`src/rtl/sdc_blk_fetch.sv`:
```
// Block fetch engine behind the ADMA2 FSM: owns the system address register and
// copies one block from system RAM into the data-line transmit FIFO per start strobe.
module sdc_blk_fetch #(
   parameter int ADDR_W    = 32,
   parameter int DATA_W    = 32,
   parameter int BLK_BYTES = 512,
   parameter int RAM_LAT   = 2
) (
   input  logic              clk,
   input  logic              reset,
   input  logic              sar_load_strb,
   input  logic [ADDR_W-1:0] sar_load_val,
   input  logic              adma_sar_inc_strb,
   input  logic              strt_fifo_strb,
   input  logic              xfer_abort,
   output logic              ram_rd_en,
   output logic [ADDR_W-1:0] ram_addr,
   input  logic [DATA_W-1:0] ram_rd_data,
   output logic              fifo_wr_en,
   output logic [DATA_W-1:0] fifo_wr_data,
   input  logic              fifo_full,
   input  logic              blk_sent_strb,
   output logic              dat_tf_done,
   output logic              busy,
   output logic [ADDR_W-1:0] cur_sar,
   output logic              sar_err,
   output logic [2:0]        state_dbg
);

   localparam int BPW   = DATA_W / 8;
   localparam int WPB   = BLK_BYTES / BPW;
   localparam int CNT_W = $clog2(WPB + 1);

   localparam logic [CNT_W-1:0]  WPB_C   = CNT_W'(WPB);
   localparam logic [ADDR_W-1:0] BLK_INC = ADDR_W'(BLK_BYTES);
   localparam logic [ADDR_W-1:0] BPW_INC = ADDR_W'(BPW);
   localparam logic [2:0]        LAT_C   = 3'(RAM_LAT);

   typedef enum logic [2:0] {
      IDLE      = 3'd0,
      ISSUE     = 3'd1,
      WAIT_RD   = 3'd2,
      PUSH      = 3'd3,
      WAIT_SENT = 3'd4,
      DONE      = 3'd5
   } state_t;

   state_t            state;
   logic [ADDR_W-1:0] sar;
   logic [ADDR_W-1:0] blk_base;
   logic [DATA_W-1:0] hold;
   logic [CNT_W-1:0]  word_cnt;
   logic [CNT_W-1:0]  word_nxt;
   logic [2:0]        lat_cnt;
   logic              sent;
   logic              sar_strb;

   // FIFO handshake: a word is transferred in every cycle where fifo_wr_en is high;
   // fifo_wr_en is only raised in a cycle where fifo_full is low, and the word is
   // held unchanged in PUSH for as long as fifo_full stays high.
   assign busy         = (state != IDLE);
   assign ram_rd_en    = (state == ISSUE) && !xfer_abort;
   assign fifo_wr_en   = (state == PUSH) && !fifo_full && !xfer_abort;
   assign fifo_wr_data = hold;
   assign cur_sar      = sar;
   assign state_dbg    = state;
   assign word_nxt     = word_cnt + CNT_W'(1);
   assign sar_strb     = sar_load_strb || adma_sar_inc_strb;

   always_ff @(posedge clk or negedge reset) begin
      if (!reset) begin
         state       <= IDLE;
         sar         <= '0;
         blk_base    <= '0;
         ram_addr    <= '0;
         hold        <= '0;
         word_cnt    <= '0;
         lat_cnt     <= '0;
         sent        <= 1'b0;
         dat_tf_done <= 1'b0;
         sar_err     <= 1'b0;
      end else begin
         dat_tf_done <= 1'b0;
         sar_err     <= busy && sar_strb;

         if (busy && xfer_abort) begin
            state <= IDLE;
         end else begin
            case (state)
               IDLE: begin
                  if (sar_load_strb) begin
                     sar <= sar_load_val;
                  end else if (adma_sar_inc_strb) begin
                     blk_base <= sar;
                     sar      <= sar + BLK_INC;
                  end
                  if (strt_fifo_strb) begin
                     state    <= ISSUE;
                     word_cnt <= '0;
                     sent     <= 1'b0;
                     ram_addr <= blk_base;
                  end
               end
               ISSUE: begin
                  lat_cnt <= LAT_C;
                  state   <= WAIT_RD;
               end
               WAIT_RD: begin
                  // Counter reaching zero marks the cycle the read data is valid.
                  lat_cnt <= lat_cnt - 3'd1;
                  if (lat_cnt == 3'd1) begin
                     hold  <= ram_rd_data;
                     state <= PUSH;
                  end
               end
               PUSH: begin
                  if (!fifo_full) begin
                     word_cnt <= word_nxt;
                     ram_addr <= ram_addr + BPW_INC;
                     state    <= (word_nxt == WPB_C) ? WAIT_SENT : ISSUE;
                  end
               end
               WAIT_SENT: begin
                  if (sent) begin
                     state       <= DONE;
                     dat_tf_done <= 1'b1;
                  end
               end
               DONE: begin
                  sent  <= 1'b0;
                  state <= IDLE;
               end
               default: state <= IDLE;
            endcase

            // Remember an early sent strobe so it is not lost before WAIT_SENT.
            if (busy && blk_sent_strb && state != DONE) sent <= 1'b1;
         end
      end
   end

endmodule
```
`config.mk`:
```
export PLATFORM = asap7
export DESIGN_NAME = sdc_blk_fetch
export DESIGN_NICKNAME = d
export VERILOG_FILES = /design/src/rtl/sdc_blk_fetch.sv
export SDC_FILE = /design/constraint.sdc
export NUM_CORES = 1
export LEC_CHECK = 0
export BUFFER_PORTS_ARGS = -buffer_cell BUFx4_ASAP7_75t_R
export CAP_MARGIN = 20
export CORE_MARGIN = 1.2
export CORE_UTILIZATION = 50
export CORNER = TC
export DETAILED_ROUTE_END_ITERATION = 10
export PLACE_DENSITY = 0.73
export SLEW_MARGIN = 10
export SYNTH_ARGS = -nofsm -noshare
export SYNTH_HDL_FRONTEND = slang
export SYNTH_SLANG_ARGS = --single-unit
```
`constraint.sdc`:
```
# times in ps, capacitances in fF
create_clock -name clk -period 460 [get_ports clk]
set_input_delay 46 -clock clk [delete_from_list [all_inputs] [get_ports clk]]
set_output_delay 46 -clock clk [all_outputs]
set_load 2 [all_outputs]
```
`asap7_excerpts/config.mk`:
```
# Some lines of asap7/config.mk
# A value set with ?= is a default, which the design's own settings replace.
export DONT_USE_CELLS          = *x1p*_ASAP7* *xp*_ASAP7*
export DONT_USE_CELLS          += SDF* ICG*
export PLACE_DENSITY ?= 0.60
export MIN_ROUTING_LAYER       ?= M2
export MIN_CLK_ROUTING_LAYER   ?= M4
export MAX_ROUTING_LAYER       ?= M7
```
`asap7_excerpts/tech.lef`:
```
# Some lines of asap7/lef/asap7_tech_1x_201209.lef
LAYER M2
  TYPE ROUTING ;
  DIRECTION HORIZONTAL ;
  WIDTH 0.018 ;
  PITCH 0.045 0.036 ;
END M2
LAYER M3
  TYPE ROUTING ;
  DIRECTION VERTICAL ;
  PITCH 0.036 ;
  WIDTH 0.018 ;
END M3
LAYER M4
  TYPE ROUTING ;
  DIRECTION HORIZONTAL ;
  PITCH 0.048 ;
  WIDTH 0.024 ;
END M4
LAYER M5
  TYPE ROUTING ;
  DIRECTION VERTICAL ;
  PITCH 0.048 ;
  WIDTH 0.024 ;
END M5
LAYER M6
  TYPE ROUTING ;
  DIRECTION HORIZONTAL ;
  PITCH 0.064 ;
  WIDTH 0.032 ;
END M6
LAYER M7
  TYPE ROUTING ;
  DIRECTION VERTICAL ;
  PITCH 0.064 ;
  WIDTH 0.032 ;
  TYPE ROUTING ;
  DIRECTION VERTICAL ;
END M7
# Some lines of asap7/lef/asap7sc7p5t_28_R_1x_220121a.lef
SITE asap7sc7p5t
  CLASS CORE ;
  SIZE 0.054 BY 0.270 ;
END asap7sc7p5t
```
`asap7_excerpts/setRC.tcl`:
```
# Some lines of asap7/setRC.tcl
# Resistance in kohm and capacitance in fF, per um of wire. Final timing uses extracted values instead.
set_layer_rc -layer M2 -resistance 4.62311E-02 -capacitance 1.84542E-01
set_layer_rc -layer M3 -resistance 3.63251E-02 -capacitance 1.53955E-01
set_layer_rc -layer M4 -resistance 2.03083E-02 -capacitance 1.89434E-01
set_layer_rc -layer M5 -resistance 1.93005E-02 -capacitance 1.71593E-01
set_layer_rc -layer M6 -resistance 1.18619E-02 -capacitance 1.76146E-01
set_layer_rc -layer M7 -resistance 1.25311E-02 -capacitance 1.47030E-01
set_wire_rc -signal -resistance 3.23151E-02 -capacitance 1.73323E-01
set_wire_rc -clock -resistance 5.13971E-02 -capacitance 1.44549E-01
```
`asap7_excerpts/cells.lib`:
```
/* An excerpt, not the whole library; the values are those that the flow read. It holds, for a
   selection of cell families, the type with the most total area after synthesis (run 1). Some cells
   of the worst setup path after layout (run 1) are included. Delay tables are given for some arcs
   of that path, cut to the rows and columns near its slews and loads. The other tables are samples,
   cut to their first index points. All files have the units and conditions of the first. Everything
   else is left out. */
/* asap7/lib/NLDM/asap7sc7p5t_AO_RVT_TT_nldm_211120.lib.gz */
library (asap7sc7p5t_AO_RVT_TT_nldm_211120) {
  delay_model : table_lookup;
  capacitive_load_unit (1,ff);
  leakage_power_unit : "1pW";
  time_unit : "1ps";
  voltage_unit : "1V";
  input_threshold_pct_fall : 50;
  input_threshold_pct_rise : 50;
  nom_temperature : 25;
  nom_voltage : 0.7;
  output_threshold_pct_fall : 50;
  output_threshold_pct_rise : 50;
  slew_lower_threshold_pct_fall : 10;
  slew_lower_threshold_pct_rise : 10;
  slew_upper_threshold_pct_fall : 90;
  slew_upper_threshold_pct_rise : 90;
  operating_conditions (PVT_0P7V_25C) {
    process : 1;
    temperature : 25;
    voltage : 0.7;
  }
  cell (AO21x1_ASAP7_75t_R) {
    area : 0.08748;
    leakage_power () {
      value : 121.333;
    }
    pin (Y) {
      direction : output;
      function : "(A1 * A2) + (B)";
      max_capacitance : 46.08;
    }
    pin (A1) {
      direction : input;
      capacitance : 0.556025;
    }
    pin (A2) {
      direction : input;
      capacitance : 0.57002;
    }
    pin (B) {
      direction : input;
      capacitance : 0.570737;
    }
  }
}
/* asap7/lib/NLDM/asap7sc7p5t_INVBUF_RVT_TT_nldm_220122.lib.gz */
library (asap7sc7p5t_INVBUF_RVT_TT_nldm_211120) {
  lu_table_template (delay_template_7x7_x1) {
    variable_1 : input_net_transition;
    variable_2 : total_output_net_capacitance;
  }
  cell (BUFx3_ASAP7_75t_R) {
    area : 0.08748;
    pin (Y) {
      direction : output;
      function : "A";
      max_capacitance : 92.16;
      timing () {
        related_pin : "A";
        timing_sense : positive_unate;
        timing_type : combinational;
        cell_rise (delay_template_7x7_x1) {
          index_1 ("40, 80");
          index_2 ("5.76, 11.52");
          values ( \
            "32.3295, 40.228", \
            "39.5581, 47.4627" \
          );
        }
      }
    }
    pin (A) {
      direction : input;
      capacitance : 0.62959;
    }
  }
  cell (BUFx4_ASAP7_75t_R) {
    area : 0.10206;
    pin (Y) {
      direction : output;
      function : "A";
      max_capacitance : 184.32;
      timing () {
        related_pin : "A";
        timing_sense : positive_unate;
        timing_type : combinational;
        cell_fall (delay_template_7x7_x1) {
          index_1 ("20, 40, 80");
          index_2 ("2.88, 5.76, 11.52");
          values ( \
            "31.4725, 35.1102, 41.0524", \
            "38.9116, 42.5448, 48.4766", \
            "50.9699, 54.8296, 60.9802" \
          );
        }
      }
    }
    pin (A) {
      direction : input;
      capacitance : 0.538751;
    }
  }
  cell (INVx1_ASAP7_75t_R) {
    area : 0.04374;
    leakage_power () {
      value : 51.1588;
    }
    pin (Y) {
      direction : output;
      function : "!A";
      max_capacitance : 46.08;
      timing () {
        related_pin : "A";
        timing_sense : negative_unate;
        timing_type : combinational;
        cell_fall (delay_template_7x7_x1) {
          index_1 ("80, 160");
          index_2 ("2.88, 5.76, 11.52, 23.04");
          values ( \
            "33.1966, 47.1425, 68.0362, 105.158", \
            "44.3655, 63.7283, 92.1292, 134.491" \
          );
        }
      }
    }
    pin (A) {
      direction : input;
      capacitance : 0.619928;
    }
  }
}
/* asap7/lib/NLDM/asap7sc7p5t_OA_RVT_TT_nldm_211120.lib.gz */
library (asap7sc7p5t_OA_RVT_TT_nldm_211120) {
  cell (OA21x2_ASAP7_75t_R) {
    area : 0.10206;
    leakage_power () {
      value : 177.822;
    }
    pin (Y) {
      direction : output;
      function : "(A1 * B) + (A2 * B)";
      max_capacitance : 92.16;
    }
    pin (A1) {
      direction : input;
      capacitance : 0.554684;
    }
    pin (A2) {
      direction : input;
      capacitance : 0.584891;
    }
    pin (B) {
      direction : input;
      capacitance : 0.572654;
    }
  }
}
/* asap7/lib/NLDM/asap7sc7p5t_SEQ_RVT_TT_nldm_220123.lib */
library (asap7sc7p5t_SEQ_RVT_TT_nldm_220123) {
  lu_table_template (delay_template_7x7) {
    variable_1 : input_net_transition;
    variable_2 : total_output_net_capacitance;
  }
  power_lut_template (passive_power_template_7x1) {
    variable_1 : input_transition_time;
  }
  cell (DFFASRHQNx1_ASAP7_75t_R) {
    area : 0.37908;
    leakage_power () {
      value : 288.555;
    }
    pin (QN) {
      direction : output;
      function : "IQN";
      max_capacitance : 46.08;
      timing () {
        related_pin : "CLK";
        timing_sense : non_unate;
        timing_type : rising_edge;
        cell_rise (delay_template_7x7) {
          index_1 ("10, 20");
          index_2 ("5.76, 11.52, 23.04");
          values ( \
            "80.8384, 105.117, 151.12", \
            "84.197, 108.496, 154.343" \
          );
        }
      }
    }
    pin (CLK) {
      direction : input;
      capacitance : 0.462899;
      internal_power () {
        when : "(!D * !RESETN * !SETN * !QN)";
        rise_power (passive_power_template_7x1) {
          index_1 ("5, 10");
          values ( \
            "0.267014, 0.264108" \
          );
        }
      }
    }
    pin (D) {
      direction : input;
      capacitance : 0.561679;
    }
    pin (RESETN) {
      direction : input;
      capacitance : 0.73979;
    }
    pin (SETN) {
      direction : input;
      capacitance : 1.07945;
    }
    ff (IQN,IQNN) {
      clear : "!SETN";
      clocked_on : "CLK";
      next_state : "!D";
      preset : "!RESETN";
    }
  }
}
/* asap7/lib/NLDM/asap7sc7p5t_SIMPLE_RVT_TT_nldm_211120.lib.gz */
library (asap7sc7p5t_SIMPLE_RVT_TT_nldm_211120) {
  lu_table_template (delay_template_7x7_x1) {
    variable_1 : input_net_transition;
    variable_2 : total_output_net_capacitance;
  }
  cell (AND3x1_ASAP7_75t_R) {
    area : 0.08748;
    pin (Y) {
      direction : output;
      function : "(A * B * C)";
      max_capacitance : 46.08;
      timing () {
        related_pin : "B";
        timing_sense : positive_unate;
        timing_type : combinational;
        cell_rise (delay_template_7x7_x1) {
          index_1 ("10, 20, 40, 80");
          index_2 ("2.88, 5.76, 11.52");
          values ( \
            "34.2918, 46.1185, 68.9829", \
            "36.5231, 48.3377, 71.2109", \
            "40.6426, 52.5282, 75.4107", \
            "46.6283, 58.6928, 81.8073" \
          );
        }
      }
    }
    pin (A) {
      direction : input;
      capacitance : 0.589755;
    }
    pin (B) {
      direction : input;
      capacitance : 0.553015;
    }
    pin (C) {
      direction : input;
      capacitance : 0.55229;
    }
  }
  cell (NOR2x1_ASAP7_75t_R) {
    area : 0.08748;
    leakage_power () {
      value : 82.0628;
    }
    pin (Y) {
      direction : output;
      function : "(!A * !B)";
      max_capacitance : 46.08;
    }
    pin (A) {
      direction : input;
      capacitance : 1.00136;
    }
    pin (B) {
      direction : input;
      capacitance : 1.01718;
    }
  }
}
```
# [Cells and area after synthesis (run 1), for the excerpt's cell types]
[synth_cells_by_type] lib_cell="DFFASRHQNx1" n=145 total_area_um2=54.967
[synth_cells_by_type] lib_cell="AO21x1" n=95 total_area_um2=8.311
[synth_cells_by_type] lib_cell="OA21x2" n=57 total_area_um2=5.817
[synth_cells_by_type] lib_cell="INVx1" n=120 total_area_um2=5.249
[synth_cells_by_type] lib_cell="NOR2x1" n=51 total_area_um2=4.461
[synth_cells_by_type] lib_cell="AND3x1" n=13 total_area_um2=1.137
[synth_cells_by_type] lib_cell="BUFx3" n=10 total_area_um2=0.875
[synth_cells_by_type] lib_cell="other types (29)" n=324 total_area_um2=34.103
[synth_cells_by_type] lib_cell="total" n=815 total_area_um2=114.920

# [Slew, load and delay along the final worst setup path (run 1)]
# Loads are pin plus wire capacitance. Wire resistance can move a delay away from a plain table lookup.
[layout_path_start] path_kind="reg2out" launch_clock_arrival_ps=84.4
[layout_arcs] lib_cell="DFFASRHQNx1" pins="CLK -> QN" edges="rise -> rise" wire_delay_in_ps=0.0 input_transition_ps=16.0 fanout=7 load_fF=6.27 cell_delay_ps=84.6 t_out_ps=169.0
[layout_arcs] lib_cell="BUFx3" pins="A -> Y" edges="rise -> rise" wire_delay_in_ps=1.0 input_transition_ps=69.5 fanout=7 load_fF=6.67 cell_delay_ps=38.5 t_out_ps=208.5
[layout_arcs] lib_cell="AND3x1" pins="B -> Y" edges="rise -> rise" wire_delay_in_ps=1.3 input_transition_ps=26.1 fanout=9 load_fF=8.48 cell_delay_ps=59.8 t_out_ps=269.6
[layout_arcs] lib_cell="INVx1" pins="A -> Y" edges="rise -> fall" wire_delay_in_ps=1.1 input_transition_ps=83.6 fanout=11 load_fF=8.93 cell_delay_ps=58.7 t_out_ps=329.4
[layout_arcs] lib_cell="BUFx4" pins="A -> Y" edges="fall -> fall" wire_delay_in_ps=1.1 input_transition_ps=79.4 fanout=1 load_fF=2.65 cell_delay_ps=50.4 t_out_ps=380.9
[layout_path_end] arrival_ps=381.5 required_time_ps=414.0 path_slack_ps=32.5

==> run metrics, run 1 <==
WL/cell=2.04 um; maximum clock insertion buffer count=2; Worst EP arrival=381 ps; FF-to-FF path depth=7; run status=complete, no violations; unrepaired setup endpoints after global routing=no; dpl hpwl=1920 um; CP Cell Sequence=BUFx3 > AND3x1 > INVx1 > BUFx4; WL M4=298 um; post-route ant nets=0; M3 Wirelength=1270 um; CTS tree=done; crit path kind=reg2out; Post-CTS Resized=0; Fin. Hold Viols=0; H-tree levels=4; M2 Routed Length=978 um; Mapped Avg Cell Area=0.141 um2; post-synth top area share=47.8%; most frequent cell after synthesis=DFFASRHQNx1; Synth cell types=36; largest net degree at the start of global routing=81; crit end category=output pin; placer congestion estimate=0.552; worst skew pair latency=85 ps; CP Depth=4; Setup Buffers After CTS=0; Pleak=108 nW; max_cap viols=0; Synth async-reset ratio=100%; nets@finish=1238; share of layout cells above drive strength 1=33.9%; Max IR drop VDD=4.25 mV; Vias=8943; final period utilization=92.9%; Reg2Reg Setup Slack=76 ps; drt pass-1 iters=4; synthesized cell area=115 um2; Tmin final=427 ps; relative slew slack=54.4%; fmax=2340 MHz; synth warn=1; I/O pin count=176; hold buffers post-CTS=37; CP Data Required Time=414 ps; HP Class=in2reg; Worst Clk Skew=5.61 ps; final instance area=149 um2; vias in the first global route=8108; die height=17.6 um; max-slew violations=0; first-pass GRT wire length=4120 um; worst slew pin tran=146 ps; Worst Hold End=cur_sar[17]; worst r2r src=state_dbg[1]; largest cells by area after synthesis=DFFASRHQNx1, AO21x1, OA21x2; Initial Utilization=51.4%; total track usage=10.4%; hold_sp=sar_load_val[17]; Commonest cells post-synth=DFFASRHQNx1, INVx1, AO21x1; Root Buffer=BUFx4; Setup violations, final=0; DRC=0; Crit path largest cell delay=85 ps; Seq/Total Area, Yosys=47.8%; Largest delay share family, worst path=buffers and inverters; die footprint=308 um2; Worst-path clk slew=17 ps; Vias/cell=6.94; Yosys top cell by area=DFFASRHQNx1; Setup TNS=0 ps; Buf+Inv Stages, Crit Path=3; initial drt markers=192; Seq cells post-synth=145; Ant. Diodes=0; CP Launch Type=register; ys flop type=DFFASRHQNx1; Hold Path Stages=4; GRT overflow=0; Area Overhead vs Synth=29.7%; placed cell area=140 um2; CTS buffer count=17; pwr dens=14200 nW/um2; Die W=17.6 um; # rows=55; slowest CP cell=DFFASRHQNx1; Post-Syn Instances=815; clock sink count=145; Reg-to-Reg End=fifo_wr_data[7]; Placeable Area=224 um2; PortBufs=175; routed wire length=2630 um; critical path peak fanout=11
worst max-delay path by stage:
stage	start	to	slack, ps
after floorplan	ram_addr[2]	ram_addr[20]	137
after global placement	state_dbg[1]	cur_sar[27]	93
after detailed placement	state_dbg[1]	cur_sar[27]	90
after CTS	state_dbg[1]	busy	31
after global routing	state_dbg[1]	busy	16
final	state_dbg[1]	busy	33
state kept, by name, summed over array words and instances, names as in the netlist:
signal / cells
word_cnt: 8
sar_err: 1
ram_addr: 32
sent: 1
dat_tf_done: 1
blk_base: 32
state_dbg: 3
fifo_wr_data: 32
cur_sar: 32
lat_cnt: 3
tightest hold or removal path, delay by kind of cell:
family	cells	cell delay (ps)
buf+inv	2	29
compound gates	2	28
per-layer routing:
layer	GRT usage, %	vias up	share of wire [%]
M1	-	3319	-
M2	25.2	4910	37
M3	20.1	607	48
M4	2.95	105	11
M5	2.68	2	3.2
M6	0	0	0
M7	0	-	0
per-stage QoR:
step / hold WS, ps / power [W] / util (%) / cells / setup slack, ps
floorplan: 24.8 / 0.00146 / - / 959 / 137
global placement: 56.5 / 0.00176 / 62.6 / 1209 / 93.2
detailed placement: 56.9 / 0.00177 / 62.6 / 1209 / 89.5
CTS: 0.438 / 0.00212 / 66.1 / 1278 / 31.0
global route: 0.00614 / 0.00219 / 66.6 / 1289 / 15.8
finish: 3.12 / 0.00211 / 66.6 / 1289 / 32.5
layout by cell type (no fill, tap or decap), types with 26 or more instances in the layout:
| cell type | netlist | routed |
|---|---|---|
| OR4x1 | 28 | 28 |
| NOR2x1 | 51 | 51 |
| AND2x2 | 26 | 26 |
| OA21x2 | 57 | 57 |
| OR3x1 | 38 | 38 |
| BUFx2 | 38 | 47 |
| BUFx4 | 0 | 176 |
| TIEHIx1 | 1 | 145 |
| DFFASRHQNx1 | 145 | 145 |
| AO21x1 | 95 | 95 |
| INVx1 | 120 | 120 |
| NAND2x1 | 43 | 43 |
final cells by class:
| cell class | count | area [um2] |
|---|---|---|
| fill | 1204 | 74.6 |
| inverter | 123 | 5.42 |
| tie | 145 | 6.34 |
| clock inverter | 13 | 1.46 |
| timing repair buffer | 238 | 23.4 |
| tap | 110 | 3.21 |
| multi-input combinational | 496 | 50.5 |
| clock buffer | 19 | 3.75 |
| sequential | 145 | 55.0 |
cells by family (layout without fill, tap and decap cells):
| group | Yosys count | after routing | synth area share [%] |
|---|---|---|---|
| AOI/OAI and AO/OA | 240 | 240 | 22.2 |
| DFF | 145 | 145 | 47.8 |
| other | 1 | 145 | 0.0381 |
| buffers and inverters | 173 | 393 | 8.15 |
| and+or+nand+nor | 240 | 240 | 19.6 |
| xor gates and xnor gates | 16 | 16 | 2.23 |
power by group:
| group | internal (W) | switching [W] | leakage [nW] |
|---|---|---|---|
| Sequential | 0.000616 | 0.000162 | 26.2 |
| Clock | 0.000183 | 0.000163 | 7.10 |
| Combinational | 0.000523 | 0.000466 | 74.9 |
Power figures use the tool's default switching activity.
==> inputs of run 2 (changes only) <==
Clock period 460 ps to 500 ps, I/O delays scaled along.
==> run 2 against run 1 <==
Against the previous run:
- cell count shrank 0.85%
- combinational power shrank 8.3%
- first-iteration DRC count grew 25%
- routed wire length shrank 1.3%
- worst hold slack gained 3.2 ps
- sequential power shrank 7.7%
- utilization shrank 0.18 points
- clock-buffer cell count shrank 2
- sequential share of layout area grew 0.098 points
- die area is the same
- largest power group unchanged
==> run metrics, run 2 (same netlist as run 1, synthesis figures left out) <==
run status=complete, no violations; Seq pwr share=37.0% (+0.2 points); routed wire length=2590 um (-1.3%); GRT overflow=0 (unchanged); total track usage=10.2% (-0.14 points); Pleak=107 nW (-1.1%); Die W=17.6 um (unchanged); I/O pin count=176 (unchanged); Gate power share=46.7% (about the same); Setup Buffers After CTS=0 (unchanged); # rows=55 (unchanged); Fin. Hold Viols=0 (unchanged); Vias=8784 (-1.8%); CP Launch Type=register; Reg2Reg Setup Slack=126 ps (+50 ps); crit path kind=reg2out; Tmin final=432 ps; CTS tree=done; HP Class=in2reg; share of layout cells above drive strength 1=33.3% (-0.62 points); Int Power=0.00120 W (-9.0%); worst slew pin tran=159 ps (+13.4 ps); worst r2r src=state_dbg[1]; PortBufs=175 (unchanged); die height=17.6 um (unchanged); final non-filler cell total=1278 (-0.85%); Final Worst Setup Slack=67.8 ps (+35.3 ps); final period utilization=86.4%; Max IR drop VDD=4.00 mV (-6.0%); Post-CTS Resized=0 (unchanged); crit end category=output pin; pwr dens=13000 nW/um2 (-8.0%); most frequent cells in the layout=BUFx4, DFFASRHQNx1, TIEHIx1, INVx1, AO21x1; hold buffers post-CTS=35 (-5.4%); fmax=2310 MHz; max-slew violations=0 (unchanged); dpl hpwl=1900 um (-1.3%); Reg-to-Reg End=fifo_wr_data[2]; vias in the first global route=8007 (-1.2%); maximum clock insertion buffer count=2 (unchanged); clock sink count=145 (unchanged); nets@finish=1227 (-0.89%); hold_sp=sar_load_val[17]; CP Data Required Time=450 ps (+36 ps); WL/cell=2.03 um (-0.41%); Initial Utilization=51.4% (unchanged); Worst Clk Skew=6.29 ps (+0.679 ps); Root Buffer=BUFx4; Crit path largest cell delay=91 ps (+6 ps); Worst-path clk slew=18 ps (about the same); Worst EP arrival=382 ps (about the same); Worst Hold End=cur_sar[17]; Buf+Inv Stages, Crit Path=2 (-1); most common cell after layout, fill and taps aside=BUFx4; largest net degree at the start of global routing=146 (+80%); Setup TNS=0 ps (unchanged); placer congestion estimate=0.571 (+3.6%); final instance area=149 um2 (-0.26%); CTS buffer count=17 (unchanged); Final Util=66.5% (-0.18 points); slowest CP cell=DFFASRHQNx1; register area=55.0 um2 (unchanged); critical path peak fanout=13 (+2); # fillers=1205 (+0.083%); Cells after DPL=1208 (-0.083%); CP Cell Sequence=AND3x1 > INVx1 > BUFx4; multi-input logic area=50.5 um2 (unchanged); Setup violations, final=0 (unchanged); post-route ant nets=0 (unchanged); first-pass GRT wire length=4060 um (-1.5%); max_cap viols=0 (unchanged); die footprint=308 um2 (unchanged); Vias/cell=6.87 (-0.93%); switching part of the total=37.9% (+0.50 points); clock share of power=16.3% (about the same); initial drt markers=240 (+25%); Area Overhead vs Synth=29.4%; worst skew pair latency=85 ps (about the same); Largest delay share family, worst path=buffers and inverters; dpl ws=136 ps (+46.6 ps); Hold Path Stages=4 (unchanged); Ant. Diodes=0 (unchanged); sw power=0.000736 W (-7.0%); Placeable Area=224 um2 (unchanged); H-tree levels=4 (unchanged); FF-to-FF path depth=7 (unchanged); relative slew slack=50.2% (-4.2 points); unrepaired setup endpoints after global routing=no; DRC=0 (unchanged); placed cell area=140 um2 (-0.15%); drt pass-1 iters=6 (+2)
-- run 2: cell count changes in the layout (fill, tap and decap cells not counted), moves of 2 or more --
| cell | before | now |
|---|---|---|
| CKINVDCx5p33 | 1 | 3 |
| BUFx2 | 47 | 37 |
| BUFx3 | 10 | 12 |
| INVx5 | 5 | 0 |
| BUFx6f | 4 | 0 |
| INVx6 | 1 | 4 |
-- run 2: how the worst max path moves through the flow --
| stage | startpoint | to | slack, ps | cells past startpoint |
|---|---|---|---|---|
| floorplan | ram_addr[2] | ram_addr[20] | 177 | 7 |
| global placement | state_dbg[2] | cur_sar[27] | 140 | 6 |
| detailed placement | state_dbg[2] | cur_sar[27] | 136 | 6 |
| CTS | state_dbg[2] | busy | 64 | 3 |
| global route | state_dbg[2] | busy | 48 | 3 |
| finish | state_dbg[2] | busy | 68 | 3 |
-- run 2: routing by layer --
layer	up-vias	part of all wire [%]	GRT usage (%)	wire length (um)
M7	-	0	0	0
M6	0	0	0	0
M5	0	3.0	2.66	79
M3	634	48	19.9	1250
M2	4759	38	24.9	973
M1	3297	-	-	-
M4	94	11	2.75	288
-- run 2: layout make-up --
cell class	instances	area share [%]
Timing Repair Buffer	227	15.1
Clock buffer	17	2.27
Clock inverter	15	1.60
Multi-Input combinational cell	496	34.0
Tie cell	145	4.27
Inverter	123	3.65
Sequential cell	145	37.0
Tap cell	110	2.16
-- run 2: through the flow --
stage               power [W]  hold WS [ps]
floorplan             0.00134          28.8
CTS                   0.00195        0.0189
global placement      0.00162          56.4
finish                0.00194          6.31
detailed placement    0.00163          57.1
global route          0.00201         0.745
-- run 2: tightest hold or removal path, delay by kind of cell --
family / cells / cell delay [ps]
buffers and inverters: 2 / 29
AOI/OAI and AO/OA: 2 / 27
-- run 2: power by group through the flow --
| stage | Clock [W] | Combinational [W] | Sequential, W |
|---|---|---|---|
| 2_1_floorplan | 0 | 0.000647 | 0.000693 |
| 5_1_grt | 0.000330 | 0.000952 | 0.000728 |
| 3_5_place_dp | 0 | 0.000903 | 0.000724 |
| 3_3_place_gp | 0 | 0.000896 | 0.000724 |
| 4_1_cts | 0.000319 | 0.000911 | 0.000717 |
| 6_report | 0.000315 | 0.000907 | 0.000718 |
==> inputs of run 3 (changes only) <==
Settings changed: CELL_PAD_IN_SITES_DETAIL_PLACEMENT from default to 2, CELL_PAD_IN_SITES_GLOBAL_PLACEMENT from default to 2, CORE_UTILIZATION 50 to 40, PLACE_DENSITY 0.73 to 0.86.
==> run 3 against run 2 <==
Against the previous run:
- clock power is 2% higher
- non-clock buffer count is 2 lower
- cell count is 0.94% higher
- first-iteration DRC count is 4.2% higher
- via count is 4.6% higher
- largest power group unchanged
- clock-buffer cell count stayed put
- combinational power is 2% higher
- sequential power is 2% higher
- sequential share of layout area is 0.073 points higher
- the run now ends with hold timing unresolved
==> run metrics, run 3 (same netlist as run 1, synthesis figures left out) <==
maximum clock insertion buffer count=2 (unchanged); Worst-path clk slew=17 ps (about the same); initial drt markers=250 (+4.2%); Fin. Hold Viols=2 (+2); placer congestion estimate=0.536 (-6.3%); CP Launch Type=register; I/O pin count=176 (unchanged); pwr dens=13300 nW/um2 (+1.9%); first-pass GRT wire length=4950 um (+22%); unrepaired setup endpoints after global routing=no; crit path kind=reg2out; post-route ant nets=0 (unchanged); run status=finished with violations; die footprint=374 um2 (+21%); critical path peak fanout=19 (+6); CTS tree=done; dpl hpwl=2240 um (+18%); Post-CTS Resized=0 (unchanged); M2 Routed Length=1240 um (+27%); most common cell after layout, fill and taps aside=BUFx4; vias in the first global route=8857 (+11%); max_cap viols=0 (unchanged); Die W=19.3 um (+10%); fmax=2180 MHz (-5.7%); Setup violations, final=0 (unchanged); HP Class=in2async; # rows=62 (+13%); worst skew pair latency=87 ps (about the same); Max IR drop VDD=3.68 mV (-7.9%); clock sink count=145 (unchanged); WL M4=264 um (-8.3%); total track usage=10.6% (+0.33 points); Initial Utilization=40.6% (-11 points); Setup Buffers After CTS=0 (unchanged); Placeable Area=283 um2 (+26%); DRC=0 (unchanged); share of layout cells above drive strength 1=33.2% (-0.11 points); CP Data Required Time=450 ps (about the same); hold_ws=-4.42 ps (-10.7 ps); Worst Clk Skew=6.19 ps (-0.103 ps); crit end category=output pin; CTS buffer count=17 (unchanged); Setup TNS=0 ps (unchanged); drt pass-1 iters=3 (-3); M3 Wirelength=1680 um (+34%); FF-to-FF path depth=6 (-1); Root Buffer=BUFx4; Pleak=106 nW (-0.72%); # fillers=1926 (+60%); Tmin final=458 ps (+26.3 ps); max-slew violations=0 (unchanged); relative slew slack=24.7% (-26 points); PortBufs=175 (unchanged); worst slew pin tran=241 ps (+81.9 ps); Vias=9192 (+4.6%); most frequent cells in the layout=BUFx4, DFFASRHQNx1, TIEHIx1, INVx1, AO21x1; PnR Total Power=0.00197 W (+1.7%); GRT overflow=0 (unchanged); largest net degree at the start of global routing=77 (-47%); Area Overhead vs Synth=29.1%; die height=19.3 um (+10%); Worst EP arrival=408 ps (+26 ps); final period utilization=91.7% (+5.3 points); Vias/cell=7.13 (+3.7%); nets@finish=1225 (-0.16%); failing checks=hold timing; WL/cell=2.53 um (+25%); Ant. Diodes=0 (unchanged); H-tree levels=4 (unchanged); routed wire length=3270 um (+26%)
==> run 3: final cells by class <==
class	instances	area [um2]	area share [%]
inverters	123	5.42	3.65
tie cells	145	6.34	4.27
well taps	124	3.62	2.44
repair buffers	225	21.9	14.8
multi-input cells	496	50.5	34.1
flip-flops and latches	145	55.0	37.0
clock buffers	17	3.37	2.27
clock inverters	15	2.19	1.47
==> run 3: through the flow <==
step                hold slack, ps  utilization, %  setup slack, ps  cells  instance area (um2)
detailed placement            57.2            49.6              103   1222                  140
global placement              56.9            49.6              107   1222                  140
finish                       -4.42            52.4             41.5   1290                  148
floorplan                     28.8               -              177    959                  121
CTS                           2.68            52.4             46.0   1290                  148
global route                 0.651            52.4             26.2   1290                  148
==> run 3: critical path, stage by stage (launching register included) <==
cell and delay [ps]:
DFFASRHQNx1 94, INVx2 34, OR5x1 45, BUFx3 39
INVx2 56, BUFx4 47
==> run 3: final timing paths <==
check,from,to,slack [ps]
max in group asynchronous,reset,lat_cnt[0],364
worst min register to register,blk_base[5],ram_addr[5],56
worst min-delay path,reset,cur_sar[14],-4
worst max register to register,state_dbg[0],ram_addr[16],88
worst max-delay path,state_dbg[2],fifo_wr_en,42
min in group clk,adma_sar_inc_strb,sar_err,3
==> run 3: timing repair <==
action,4_1_cts,5_1_grt
hold buffers,36,0
setup endpoints to repair,0,0
endpoints found under the hold margin,38,0
==> run 3: per-layer routing <==
metal	up-vias	part of all wire [%]	GRT usage, %
M7	-	0	0
M6	0	0	0
M5	0	2.5	2.03
M4	90	8.1	2.97
M3	546	52	22.8
M2	5263	38	23.5
M1	3293	-	-
==> run 3: power by group <==
part | total (W) | switching (W) | internal [W]
sequential | 0.000729 | 0.000162 | 0.000567
clock | 0.000322 | 0.000163 | 0.000158
combinational | 0.000922 | 0.000444 | 0.000478
total | 0.00197 | 0.000769 | 0.00120
